--- src/rtl/b2c_req_arbiter_pkg.sv ---
// Shared types and defaults for the blockB-to-blockC request arbiter family.
package b2c_req_arbiter_pkg;

  localparam int unsigned B2C_TIMEOUT_DFLT = 255;
  localparam int unsigned B2C_MAX_REQ      = 8;

  typedef enum logic {
    IDLE = 1'b0,
    REQ  = 1'b1
  } b2c_state_t;

  typedef logic [$clog2(B2C_MAX_REQ)-1:0] grant_idx_t;

endpackage

--- src/rtl/b2c_req_arbiter_rr.sv ---
// Combinational round-robin pick: first asserted request after rr_ptr, with wrap.
module rr_arbiter #(
  parameter int unsigned NUM_REQ = 2
) (
  input  logic [NUM_REQ-1:0]         req_vec,
  input  logic [$clog2(NUM_REQ)-1:0] rr_ptr,
  output logic [NUM_REQ-1:0]         gnt,
  output logic [$clog2(NUM_REQ)-1:0] gnt_idx,
  output logic                       any_req
);

  localparam int unsigned IW = $clog2(NUM_REQ);

  logic        found;
  int unsigned cand;

  always_comb begin
    gnt     = '0;
    gnt_idx = '0;
    found   = 1'b0;
    cand    = 0;
    // Offsets 1..NUM_REQ visit every requester once, the last pick last.
    for (int unsigned k = 1; k <= NUM_REQ; k++) begin
      cand = (32'(rr_ptr) + k) % NUM_REQ;
      if (!found && req_vec[cand]) begin
        found     = 1'b1;
        gnt[cand] = 1'b1;
        gnt_idx   = IW'(cand);
      end
    end
    any_req = |req_vec;
  end

endmodule

--- src/rtl/b2c_req_arbiter.sv ---
// Round-robin arbiter sharing the blockB-to-blockC req/ack channel between rdy/vld producers.
module b2c_req_arbiter
  import b2c_req_arbiter_pkg::*;
#(
  parameter int unsigned NUM_REQ     = 2,
  parameter int unsigned DATA_W      = 32,
  parameter int unsigned TIMEOUT_CYC = B2C_TIMEOUT_DFLT
) (
  input  logic                        clk,
  input  logic                        rst,
  input  logic [NUM_REQ-1:0]          in_vld,
  input  logic [NUM_REQ*DATA_W-1:0]   in_data,
  output logic [NUM_REQ-1:0]          in_rdy,
  output logic                        req,
  output logic [DATA_W-1:0]           req_data,
  input  logic                        ack,
  input  logic                        arb_en,
  input  logic                        err_clr,
  output logic [$clog2(NUM_REQ)-1:0]  grant_id,
  output logic                        busy,
  output logic [15:0]                 done_cnt,
  output logic                        timeout_err
);

  localparam int unsigned GW    = $clog2(NUM_REQ);
  localparam int unsigned TW    = (TIMEOUT_CYC > 0) ? $clog2(TIMEOUT_CYC + 1) : 1;
  localparam int unsigned TLAST = (TIMEOUT_CYC > 0) ? TIMEOUT_CYC - 1 : 0;

  b2c_state_t          state, state_nxt;
  logic [GW-1:0]       rr_ptr;
  logic [TW-1:0]       tcnt;
  logic [NUM_REQ-1:0]  pick_gnt;
  logic [GW-1:0]       pick_idx;
  logic                pick_any;
  logic [DATA_W-1:0]   pick_data;
  logic                accept;
  logic                tmo_hit;

  rr_arbiter #(
    .NUM_REQ (NUM_REQ)
  ) u_rr (
    .req_vec (in_vld),
    .rr_ptr  (rr_ptr),
    .gnt     (pick_gnt),
    .gnt_idx (pick_idx),
    .any_req (pick_any)
  );

  always_comb begin
    pick_data = '0;
    for (int unsigned i = 0; i < NUM_REQ; i++) begin
      if (pick_gnt[i]) pick_data = in_data[i*DATA_W +: DATA_W];
    end
  end

  always_comb begin
    tmo_hit = (TIMEOUT_CYC != 0) && (tcnt == TW'(TLAST));
  end

  always_comb begin
    state_nxt = state;
    in_rdy    = '0;
    accept    = 1'b0;
    unique case (state)
      IDLE: begin
        if (arb_en && pick_any) begin
          accept    = 1'b1;
          in_rdy    = pick_gnt;
          state_nxt = REQ;
        end
      end
      REQ: begin
        if (ack || tmo_hit) state_nxt = IDLE;
      end
      default: state_nxt = IDLE;
    endcase
  end

  assign req  = (state == REQ);
  assign busy = (state == REQ);

  always_ff @(posedge clk) begin
    if (rst) begin
      state       <= IDLE;
      req_data    <= '0;
      grant_id    <= '0;
      rr_ptr      <= GW'(NUM_REQ - 1);
      tcnt        <= '0;
      done_cnt    <= '0;
      timeout_err <= 1'b0;
    end else begin
      state <= state_nxt;
      if (accept) begin
        req_data <= pick_data;
        grant_id <= pick_idx;
        tcnt     <= '0;
      end
      if (state == REQ) begin
        // ack takes precedence over a timeout landing in the same cycle.
        if (ack) begin
          rr_ptr   <= grant_id;
          done_cnt <= done_cnt + 16'd1;
        end else if (tmo_hit) begin
          rr_ptr <= grant_id;
        end else begin
          tcnt <= tcnt + TW'(1);
        end
      end
      if (state == REQ && !ack && tmo_hit) begin
        timeout_err <= 1'b1;
      end else if (err_clr) begin
        timeout_err <= 1'b0;
      end
    end
  end

endmodule

--- config.mk ---
export PLATFORM = asap7
export DESIGN_NAME = b2c_req_arbiter
export DESIGN_NICKNAME = d
export VERILOG_FILES = /design/src/rtl/b2c_req_arbiter_pkg.sv /design/src/rtl/b2c_req_arbiter_rr.sv /design/src/rtl/b2c_req_arbiter.sv
export SDC_FILE = /design/constraint.sdc
export NUM_CORES = 1
export LEC_CHECK = 0
export ABC_AREA = 1
export BUFFER_PORTS_ARGS = -buffer_cell BUFx2_ASAP7_75t_R
export CELL_PAD_IN_SITES_DETAIL_PLACEMENT = 1
export CELL_PAD_IN_SITES_GLOBAL_PLACEMENT = 1
export CORE_UTILIZATION = 25
export CORNER = BC
export CTS_CLUSTER_SIZE = 20
export DETAILED_ROUTE_END_ITERATION = 7
export PLACE_DENSITY_LB_ADDON = 0.1
export SYNTH_ARGS = -nofsm -noshare
export SYNTH_HDL_FRONTEND = slang
export SYNTH_SLANG_ARGS = --single-unit
--- constraint.sdc ---
# times in ps, capacitances in fF
create_clock -name clk -period 399 [get_ports clk]
set_input_delay 0 -clock clk [delete_from_list [all_inputs] [get_ports clk]]
set_output_delay 0 -clock clk [all_outputs]
set_load 2 [all_outputs]
# After elaboration in Yosys (flattened, before gate mapping)
# Cells that the tools add are included.
# W data, S select, Z words.
[word_totals]
out_inout_bits = 54
inputBits = 71
word_cells = 61
register_bits = 60
[classes]
n_addsub = 4
bitwise = 2
n_reduce_logical = 14
muxes = 29
n_eq_ne = 1
order_cmp = 4
[ops]
columns = ["op", "count"]
rows = [
  ["$mux W32", 2],
  ["$mux W8", 4],
  ["$add A16 B1 Y16 const B", 1],
  ["$mux W1", 16],
  ["$add A8 B1 Y8 const B", 1],
  ["$eq A8 B8 Y1 const B", 1],
  ["$mux W2", 4],
  ["$logic_and A1 B1 Y1", 6],
  ["$lt A1 B2 Y1 const B", 2],
  ["$reduce_and A2 Y1", 2],
  ["$reduce_bool A2 Y1", 2],
  ["$add A1 B1 Y1 const B", 2],
  ["$demux W1 S1", 2],
  ["$ge A1 B1 Y1 const B", 2],
  ["$logic_not A1 Y1", 2],
  ["$or A2 B2 Y2", 1],
  ["$pmux W1 S2", 1],
  ["$reduce_or A2 Y1", 1],
  ["$logic_or A1 B1 Y1", 1],
  ["$not A1 Y1", 1],
]

# Longest topological paths before layout
# Gate-level depths: netlist of run 1.
[depth]
depth_word = 10
ltp_mapped = 9
ltp_nobuf = 9

# Cells and area by module
# From an unflattened synthesis of run 1, not the netlist that was laid out.
[unflattened]
hier_cells = 405
area_unflattened_um2 = 47.837
[modules_own_cells]
columns = ["module", "area_per_inst_um2", "cells_each", "instances", "seq_area_each_um2"]
rows = [
  ["b2c_req_arbiter", 47.181, 398, 1, 17.496],
  ["rr_arbiter", 0.656, 7, 1, 0.000],
]

# Worst setup path before layout of run 1
# OpenSTA, ideal clock, no wires.
[synth_timing]
path_type = "reg-to-reg"
start = "register state (netlist: busy)"
end = "register done_cnt[5]"
arrival_ps = 157.4
n_path_buf = 0
synth_period_minus_slack_ps = 172.6
required_ps = 383.8
setup_time_ps = 15.2
path_stages_with_launch = 8
setup_slack_ps = 226.4
path_cell_list = "DFFHQNx1 -> NOR2x2 -> NAND2x2 -> NOR2x2 -> NAND2x2 -> INVx2 -> NAND2x2 -> AND3x2"
[synth_via]
elab_chain_cells = 1
[synth_rtl]
columns = ["item", "line_no", "rtl"]
rows = [
  ["start, declared", "b2c_req_arbiter.sv:29", "b2c_state_t state, state_nxt;"],
  ["start signal, assigned", "b2c_req_arbiter.sv:92", "state <= state_nxt;"],
  ["$reduce_and A2 Y1 (no line)", "--", ""],
  ["end signal, assigned", "b2c_req_arbiter.sv:102", "done_cnt <= done_cnt + 16'd1;"],
  ["end, declared", "b2c_req_arbiter.sv:21", "output logic [15:0] done_cnt,"],
]
# No other way between the ends.
# A chain may end at the register's enable or synchronous reset.

# Worst setup path in the final report of run 1
[layout_timing]
start = "register rr_ptr"
end = "output in_rdy[1]"
[layout_via]
elab_chain_cells = 10
elab_cells_between_ends = 24
classes_between = "add/sub (2); order compare (4); mux (13); bitwise (1); reduce/logical (4)"
[layout_rtl]
columns = ["item", "line_no", "rtl"]
rows = [
  ["start, declared", "b2c_req_arbiter.sv:30", "logic [GW-1:0] rr_ptr;"],
  ["start signal, assigned", "b2c_req_arbiter.sv:87", "rr_ptr <= GW'(NUM_REQ - 1);"],
  ["start signal, assigned", "b2c_req_arbiter.sv:101", "rr_ptr <= grant_id;"],
  ["start signal, assigned", "b2c_req_arbiter.sv:104", "rr_ptr <= grant_id;"],
  ["$add A1 B1 Y1", "b2c_req_arbiter_rr.sv:24", "cand = (32'(rr_ptr) + k) % NUM_REQ;"],
  ["$lt A1 B2 Y1 (not written as such) / $ge A1 B1 Y1 (equally long branches)", "b2c_req_arbiter_rr.sv:27", "gnt[cand] = 1'b1;"],
  ["$logic_and A1 B1 Y1 (not written as such)", "b2c_req_arbiter_rr.sv:27", ""],
  ["$mux W1 (not written as such)", "b2c_req_arbiter_rr.sv:27", ""],
  ["$demux W1 S1", "b2c_req_arbiter_rr.sv:27", ""],
  ["$mux W2", "b2c_req_arbiter_rr.sv:25", "if (!found && req_vec[cand]) begin"],
  ["$or A2 B2 Y2 (no line)", "--", ""],
  ["$mux W2 *", "b2c_req_arbiter_rr.sv:25", ""],
  ["$mux W2 *", "b2c_req_arbiter.sv:66", "if (arb_en && pick_any) begin"],
  ["$mux W2 *", "b2c_req_arbiter.sv:64", "unique case (state)"],
  ["end, declared", "b2c_req_arbiter.sv:13", "output logic [NUM_REQ-1:0] in_rdy,"],
]
# Mark *: on every way between the ends. The rest lies on a longest branch, timed or not. The select of a mux whose other input is x is not followed.

==> run summary, run 1 <==
The flow ran to the end, and the final reports show no timing, DRC or antenna violations. The remaining global-route overflow came out at 0. The count of port buffers added during placement is 124. The final period demand of the worst path is roughly 250 ps. The final critical path takes up 62.2% of the cycle. By startpoint and endpoint, the worst setup path is classified as reg2out. The total number of placement rows came out at 50. Per report_power, the sequential group accounts for between 40% and 50% of the total.

The arrival time at the worst endpoint is between 200 and 250 ps. The peak per-stage delay on the critical path is between 50 and 60 ps. The final estimated routing congestion in global placement is approximately 0.54.

The M4 capacity usage during global routing is between 2 and 3%. In this run, distinct cell masters in the synthesized netlist total 31. The fraction of synthesized cell area taken by the top area cell type came out at between 30% and 40%. The leading register cell type out of synthesis is DFFHQNx1_ASAP7_75t_R.

The largest fanout on the critical path is 18. The number of DRC markers after the initial detailed-route iteration came out at 42. For this run, the total global-route usage over all layers was measured as under 10%. Ranked by total cell area, the synthesized netlist is headed by DFFHQNx1_ASAP7_75t_R (37%), NAND2x1_ASAP7_75t_R (8.1%), NOR2x1_ASAP7_75t_R (6.7%), INVx1_ASAP7_75t_R (6.4%), AOI21x1_ASAP7_75t_R (5.9%).

The post-detailed-route via-to-cell ratio is roughly 5.5. For this run, design rule violations remaining after detail routing come to 0. The end-of-flow core utilization is 38.6%. The layout has approximately 1300 filler cells. The biggest area contributor in the post-synthesis netlist is DFFHQNx1_ASAP7_75t_R. Compared with the post-synthesis result, the final layout area differs by 51.2%. After detailed routing, the total wire length is 1330 um.

The count of boundary I/O pins is ~130. After synthesis the netlist holds a flip-flop and latch count of 60. The number of hold-slack violations in the final timing report is 0. The setup clock skew after layout came out at roughly 2.4 ps.

The portion of the post-synthesis area used by sequential elements is a little under two fifths. Setup repair after global routing left no endpoint under its margin. The busiest layer in global routing is M3.

Net switching is a little over a quarter of the power. The required time of the critical path came out at 399 ps. The final-report max-slew violation count is 0.

The overall die width came out at about 16 um. The slowest stage of the critical path belongs to the cell NOR2x1_ASAP7_75t_R. The area taken by multi-input logic gates came out at 24.8 um^2. The area of all sequential standard cells came out at roughly 17 um^2.

The part of the total power dissipated in combinational logic is ~24%. The average routed wire per standard cell came out at between 1.5 and 2 um. Summed over all failing endpoints, the final setup total negative slack is 0 ps. The synthesis warning total came out at 1. Setup violations remaining at the end of the flow were counted as 0. The TritonCTS clock tree is built. The slack of the worst reg-to-reg path is 156 ps.

The per-instance average area after synthesis came out at approximately 0.12 um^2. STA classifies the critical path startpoint as a flip-flop. After clock tree synthesis, the clock-pin slew on the worst setup and hold paths is about 16 ps.

The pre-antenna-repair detailed-routing pass consisted of 3 iterations. The post-CTS setup-driven buffer insertion count is 0. For the pin with the worst max-slew slack, the measured transition is ~150 ps. The via total after detailed routing came out at approximately 4300. The detail route stage leaves a number of antenna-violating nets equal to 0. The commonest cells after synthesis are INVx1_ASAP7_75t_R (69), DFFHQNx1_ASAP7_75t_R (60), NAND2x1_ASAP7_75t_R (44). The final standard cell area without fillers came out at a little over 70 um^2. Global routing used 13.0% of the available M2 tracks. The initial standard-cell utilization of the core is 25.5%. The critical path endpoint category is an output pin.

The top achievable clock speed came out at 4030 MHz. Overall power consumption after layout is estimated at 572 uW. The leakage component of the power came out at about 0.044 uW.

The peak supply drop is between 0.002 and 0.0025 V. After synthesis, the share of flip-flops with an asynchronous set or reset is 0%. The first global-routing pass estimated between 2000 and 2500 um of wire.

Cells with a size suffix above 1 make up a little over 50% of the layout. The min-delay analysis places its worst path in the category in2reg. The number of clock buffers added by TritonCTS is 9. The area after detailed placement came out at a little under 60 um^2.

The number of nets in the layout came out at approximately 740. The clock network burns between 30% and 40% of the power. The post-synthesis cell count is 386. The maximum buffer depth of the clock tree came out at 2.

The post-synth design cell area is roughly 47 um^2. The clock reaches the later pin of the worst-skew pair after about 46 ps. The post-place setup slack is 182 ps. The minimum setup slack in the final design is 151 ps. The HPWL after detailed placement is a little over 900 um. The signal on the critical path passes through INVx1, AO21x2, NOR2x1, BUFx3, BUFx2.

When the netlist entered floorplanning its net count stood at about 460. The die outline height came out at approximately 16 um. The net switching component of the power is approximately 150 uW.

The via count of the first global-routing pass came out at 4440. The maximum number of pins on one net before global-route repair came out at 35. The number of sinks handled by clock tree synthesis came out at 60. Measured against its own limit, the worst slew margin works out to about half. The overall die area is between 200 and 250 um^2. The power density over the cells came out at about 8000 nW/um^2. The tool flagged a number of max-cap violations equal to 0.

Among all cell types in the netlist, the one instantiated most often is INVx1_ASAP7_75t_R. The repair_antennas step left the layout with diodes totalling 0. The internal power component came out at about 420 uW.

The cell sitting at the root of the clock tree is a BUFx4_ASAP7_75t_R. The total area inside the core boundary comes to 185 um^2. The global-route M3 utilization is a little over an eighth. The number of H-tree levels is 3.
## final timing paths
kind                              from                         to  cells past startpoint
max                rr_ptr$_SDFFE_PP1P_                  in_rdy[1]                      5
max reg2reg        rr_ptr$_SDFFE_PP1P_  req_data[19]$_SDFFE_PP0P_                      8
min                        in_data[51]  req_data[19]$_SDFFE_PP0P_                      6
min reg2reg  done_cnt[10]$_SDFFE_PP0P_  done_cnt[10]$_SDFFE_PP0P_                      1
## timing repair
action | in CTS | in global routing
hold buffers | 124 | 41
endpoints found under the hold margin | 38 | 32
resized for setup | 0 | 0
## power by group through the flow
stage                     clock (uW)  sequential [uW]  combinational [uW]
after floorplan                    0              254                68.0
after global placement             0              254                99.9
after detailed placement           0              254                 100
after CTS                        193              247                 130
after global routing             199              247                 145
final                            188              246                 138
## cell type report
| cell class | count | share of cell area, % |
|---|---|---|
| flip-flops and latches | 60 | 24.5 |
| clock buffers | 15 | 2.47 |
| inverters | 73 | 4.61 |
| well taps | 100 | 4.08 |
| multi-input cells | 235 | 34.7 |
| repair buffers | 291 | 29.7 |
## metrics by stage
step	hold slack [ps]	std cells
floorplan	2.34	386
global placement	15.5	594
detailed placement	15.8	594
CTS	-20.1	733
global route	1.73	774
finish	3.14	774
## state kept, by name, summed over array words and instances (netlist names)
signal	count
req_data	32
tcnt	8
busy	1
rr_ptr	1
grant_id	1
done_cnt	16
timeout_err	1
## critical path: cells and delay by family (launching register included)
kind | cells | cell delay, ps
simple gates | 1 | 58
flops | 1 | 37
compound gates | 1 | 32
buf+inv | 3 | 71
## cells by family after synthesis
group	share of synthesized area (%)
AOI/OAI and AO/OA	21.7
xor gates and xnor gates	0.339
buffers and inverters	10.5
DFF	37.0
and+or+nand+nor	30.4
## cell usage in the layout, fill, tap and decap left out
cell,synthesis,final
OR3x1_ASAP7_75t_R,1,1
NOR2x2_ASAP7_75t_R,4,4
AOI211x1_ASAP7_75t_R,3,3
INVx4_ASAP7_75t_R,1,1
BUFx4f_ASAP7_75t_R,1,2
NOR2x1_ASAP7_75t_R,36,36
OR4x1_ASAP7_75t_R,2,2
DFFHQNx1_ASAP7_75t_R,60,60
NAND2x1_ASAP7_75t_R,44,44
AO21x2_ASAP7_75t_R,1,1
NOR3x1_ASAP7_75t_R,1,1
OAI21x1_ASAP7_75t_R,9,9
OR2x2_ASAP7_75t_R,2,2
BUFx3_ASAP7_75t_R,3,2
XOR2x2_ASAP7_75t_R,1,1
AOI22x1_ASAP7_75t_R,15,15
BUFx12_ASAP7_75t_R,0,2
AOI21x1_ASAP7_75t_R,24,24
NAND2x2_ASAP7_75t_R,4,4
OA21x2_ASAP7_75t_R,17,17
INVx1_ASAP7_75t_R,69,69
AO21x1_ASAP7_75t_R,20,20
INVx2_ASAP7_75t_R,2,2
AND3x2_ASAP7_75t_R,2,2
AND2x4_ASAP7_75t_R,3,3
BUFx4_ASAP7_75t_R,0,9
BUFx2_ASAP7_75t_R,10,291
INVx3_ASAP7_75t_R,1,1
AND2x2_ASAP7_75t_R,5,5
NAND3x1_ASAP7_75t_R,14,14
AND3x1_ASAP7_75t_R,26,26
OA211x2_ASAP7_75t_R,1,1
## metal layers
metal | vias up | wire (um)
M7 | - | 0
M6 | 0 | 0
M5 | 0 | 61
M4 | 80 | 75
M3 | 160 | 664
M2 | 2230 | 529
M1 | 1794 | -
Power figures use the tool's default switching activity.
==> run 2, diff against run 1 <==
Clock period 399 ps to 252 ps, I/O delays scaled along.
==> run summary, run 2 (synthesis gave the netlist of run 1 again) <==
The flow ran to the end, and the final reports show no timing, DRC or antenna violations. The clock latency on the worst-skew pair came out at 46 ps (about the same). The number of buffers created by CTS came out at 9 (unchanged).

The number of placed cells counting well taps came out at 598 (+0.67%). The topmost layer with routed signal wires is M5. The minimum setup slack in the final design was 15.5 ps (-135 ps). The die outline height is 15.8 um (unchanged).

The number of DRC markers after the initial detailed-route iteration is 54 (+29%). The worst hold path class is in2reg. The via count of the first global-routing pass came out at 4438 (-0.045%). The antenna diode instance count came out at 0 (unchanged). The remaining global-route overflow came to 0 (unchanged).

The area taken by multi-input logic gates came out at 24.8 um^2 (unchanged). The global-route usage over all layers came out at 6.52% (+0.047 points). The actual transition at the worst max-transition pin was 131 ps (-23.9 ps). The worst setup path is captured at an output pin. The final instance count without filler cells came out at 783 (+1.2%).

The total power came out at 888 uW (+55%). TritonCTS built the clock tree. The setup clock skew after layout came out at 2.46 ps (+0.0859 ps).

The tightest slew margin relative to the limit is 59.1% (+7.5 points). The critical path goes through INVx1, AO21x2, NOR2x1, BUFx3, BUFx2. The number of nets still failing antenna checks after routing came out at 0 (unchanged). The overall die width is 15.8 um (unchanged). The peak per-stage delay on the critical path came out at 48 ps (-10 ps). The leakage component of the power is 0.0443 uW (+0.69%). The post-place setup slack is 46.6 ps (-135 ps).

The number of fillers in the final layout is 1288 (+0.23%). Timing would allow up to about 4200 MHz. The overall die area is 248 um^2 (unchanged). The placeable core region is 185 um^2 (unchanged). The maximum buffer depth of the clock tree came out at 2 (unchanged). The arrival time at the worst endpoint came out at 237 ps (-12 ps). The post-detailed-route via-to-cell ratio came out at 5.52 (+0.15%). The category of the worst setup path launch point is a flip-flop.

The final number of setup-violating endpoints came to 0 (unchanged). The number of H-tree levels was 3 (unchanged). The post-route clock period utilization is between 90% and 100%.

The first-pass iteration count of the detailed router was 4 (+1). The power density over the cells was 12300 nW/um^2 (+54%). The maximum number of pins on one net before global-route repair came to 35 (unchanged). The clock-pin slew of the registers on the worst-case setup and hold paths came out at 15 ps (about the same). The number of resized instances in the post-cts repair step came out at 0 (unchanged). The flip-flop count of the largest register, all copies and words added came to 32 (unchanged). On the critical path, the stage with the largest delay is an instance of NOR2x1_ASAP7_75t_R. More flip-flops sit in one register than any other, and that register is req_data.

The aggregate negative setup slack is 0 ps (unchanged). The total routed wirelength is 1340 um (+0.68%). The average routed wire per standard cell is 1.71 um (-0.48%). The largest fanout on the critical path came out at 15 (-3). In the final layout, the registers with the most flip-flops are req_data (32), done_cnt (16), tcnt (8). Leaving out fill and tap cells, the most frequent cell in the layout is BUFx2_ASAP7_75t_R. In the layout the commonest cells are BUFx2_ASAP7_75t_R (295), INVx1_ASAP7_75t_R (69), DFFHQNx1_ASAP7_75t_R (60). The first-pass GRT wire length was 2040 um (-0.34%). The total number of placement rows was 50 (unchanged). The via total after detailed routing is 4320 (+1.3%). The wire length on M4 is 72 um (-4.0%).

The reported max-cap violation count came to 0 (unchanged). The relative area change from synthesis to final layout is 52.3%. The final standard cell area without fillers came out at 72.1 um^2 (+0.73%).

Setup repair after global routing left no endpoint under its margin. The area of all sequential standard cells is 17.5 um^2 (unchanged). The final estimated routing congestion in global placement came out at 0.546 (+1.5%). The M3 wirelength from detailed routing is 625 um (-5.9%). The number of sinks handled by clock tree synthesis came out at 60 (unchanged). The final period demand of the worst path is 237 ps. The final-report max-slew violation count was 0 (unchanged). The number of DRC violations after detailed routing came to 0 (unchanged). The count of boundary I/O pins came to 125 (unchanged). The share of final-layout standard cells stronger than drive strength 1 is 52.6% (+0.63 points). The number of nets in the layout came to 749 (+1.1%).

The initial standard-cell utilization of the core is 25.5% (unchanged). The detailed-routing wirelength on M2 came out at 550 um (+4.0%). The number of hold-slack violations in the final timing report came to 0 (unchanged). The cell sitting at the root of the clock tree is a BUFx4_ASAP7_75t_R. The area after detailed placement is 58.1 um^2 (+0.61%). The required time of the critical path came to 252 ps (-147 ps). The final HPWL from detailed placement came to 929 um (+2.0%).

The count of port buffers added during placement came out at 124 (unchanged). The critical path in this run is classified as reg2out. The peak supply drop is 0.00271 V (+21%).
## run 2: cell types whose count changed in the layout (fill, tap and decap cells not counted)
cell / delta
BUFx12_ASAP7_75t_R: -2
BUFx2_ASAP7_75t_R: +4
BUFx3_ASAP7_75t_R: +4
BUFx4f_ASAP7_75t_R: +3
## run 2: worst max-delay path, delay by kind of cell, from the launching register on
family                 cells  cell delay, ps
buffers and inverters      3              69
AO/OA/AOI/OAI              1              32
AND/OR/NAND/NOR            1              48
flip-flops                 1              37
## run 2: what timing repair did
item	in CTS	in global routing
endpoints found under the hold margin	45	37
setup buffers	0	0
hold buffers	124	45
## run 2: path summary, 6_finish.rpt
path / startpoint / end / slack, ps / cells after the start
max: rr_ptr$_SDFFE_PP1P_ / in_rdy[1] / 15 / 5
min: arb_en / tcnt[7]$_SDFF_PP0_ / 1 / 6
max reg2reg: rr_ptr$_SDFFE_PP1P_ / req_data[19]$_SDFFE_PP0P_ / 23 / 8
min reg2reg: done_cnt[10]$_SDFFE_PP0P_ / done_cnt[10]$_SDFFE_PP0P_ / 39 / 1
## run 2: metal layers
metal  track usage [%]  vias up
M1                   -     1811
M6                   0        0
M7                   0        -
M5                3.29        0
M4                1.95       84
M2                14.0     2264
M3                12.7      161
## run 2: metrics by stage
step,hold WS [ps],util (%)
floorplan,2.34,-
global placement,15.3,31.4
detailed placement,15.7,31.4
CTS,-20.3,37.1
global route,1.27,38.9
finish,1.24,38.9
## run 2: final cells by class
cell class / count / area share (%)
multi-input combinational: 235 / 34.4
timing repair buffer: 299 / 30.4
sequential: 60 / 24.3
inverter: 73 / 4.57
tap: 100 / 4.05
clock buffer: 16 / 2.29
## run 2: report_power, final
part,leakage (uW),switching (uW),internal (uW)
registers,0.00979,8.25,382
logic,0.0333,104,117
clock network,0.00121,134,142
total,0.0443,247,641
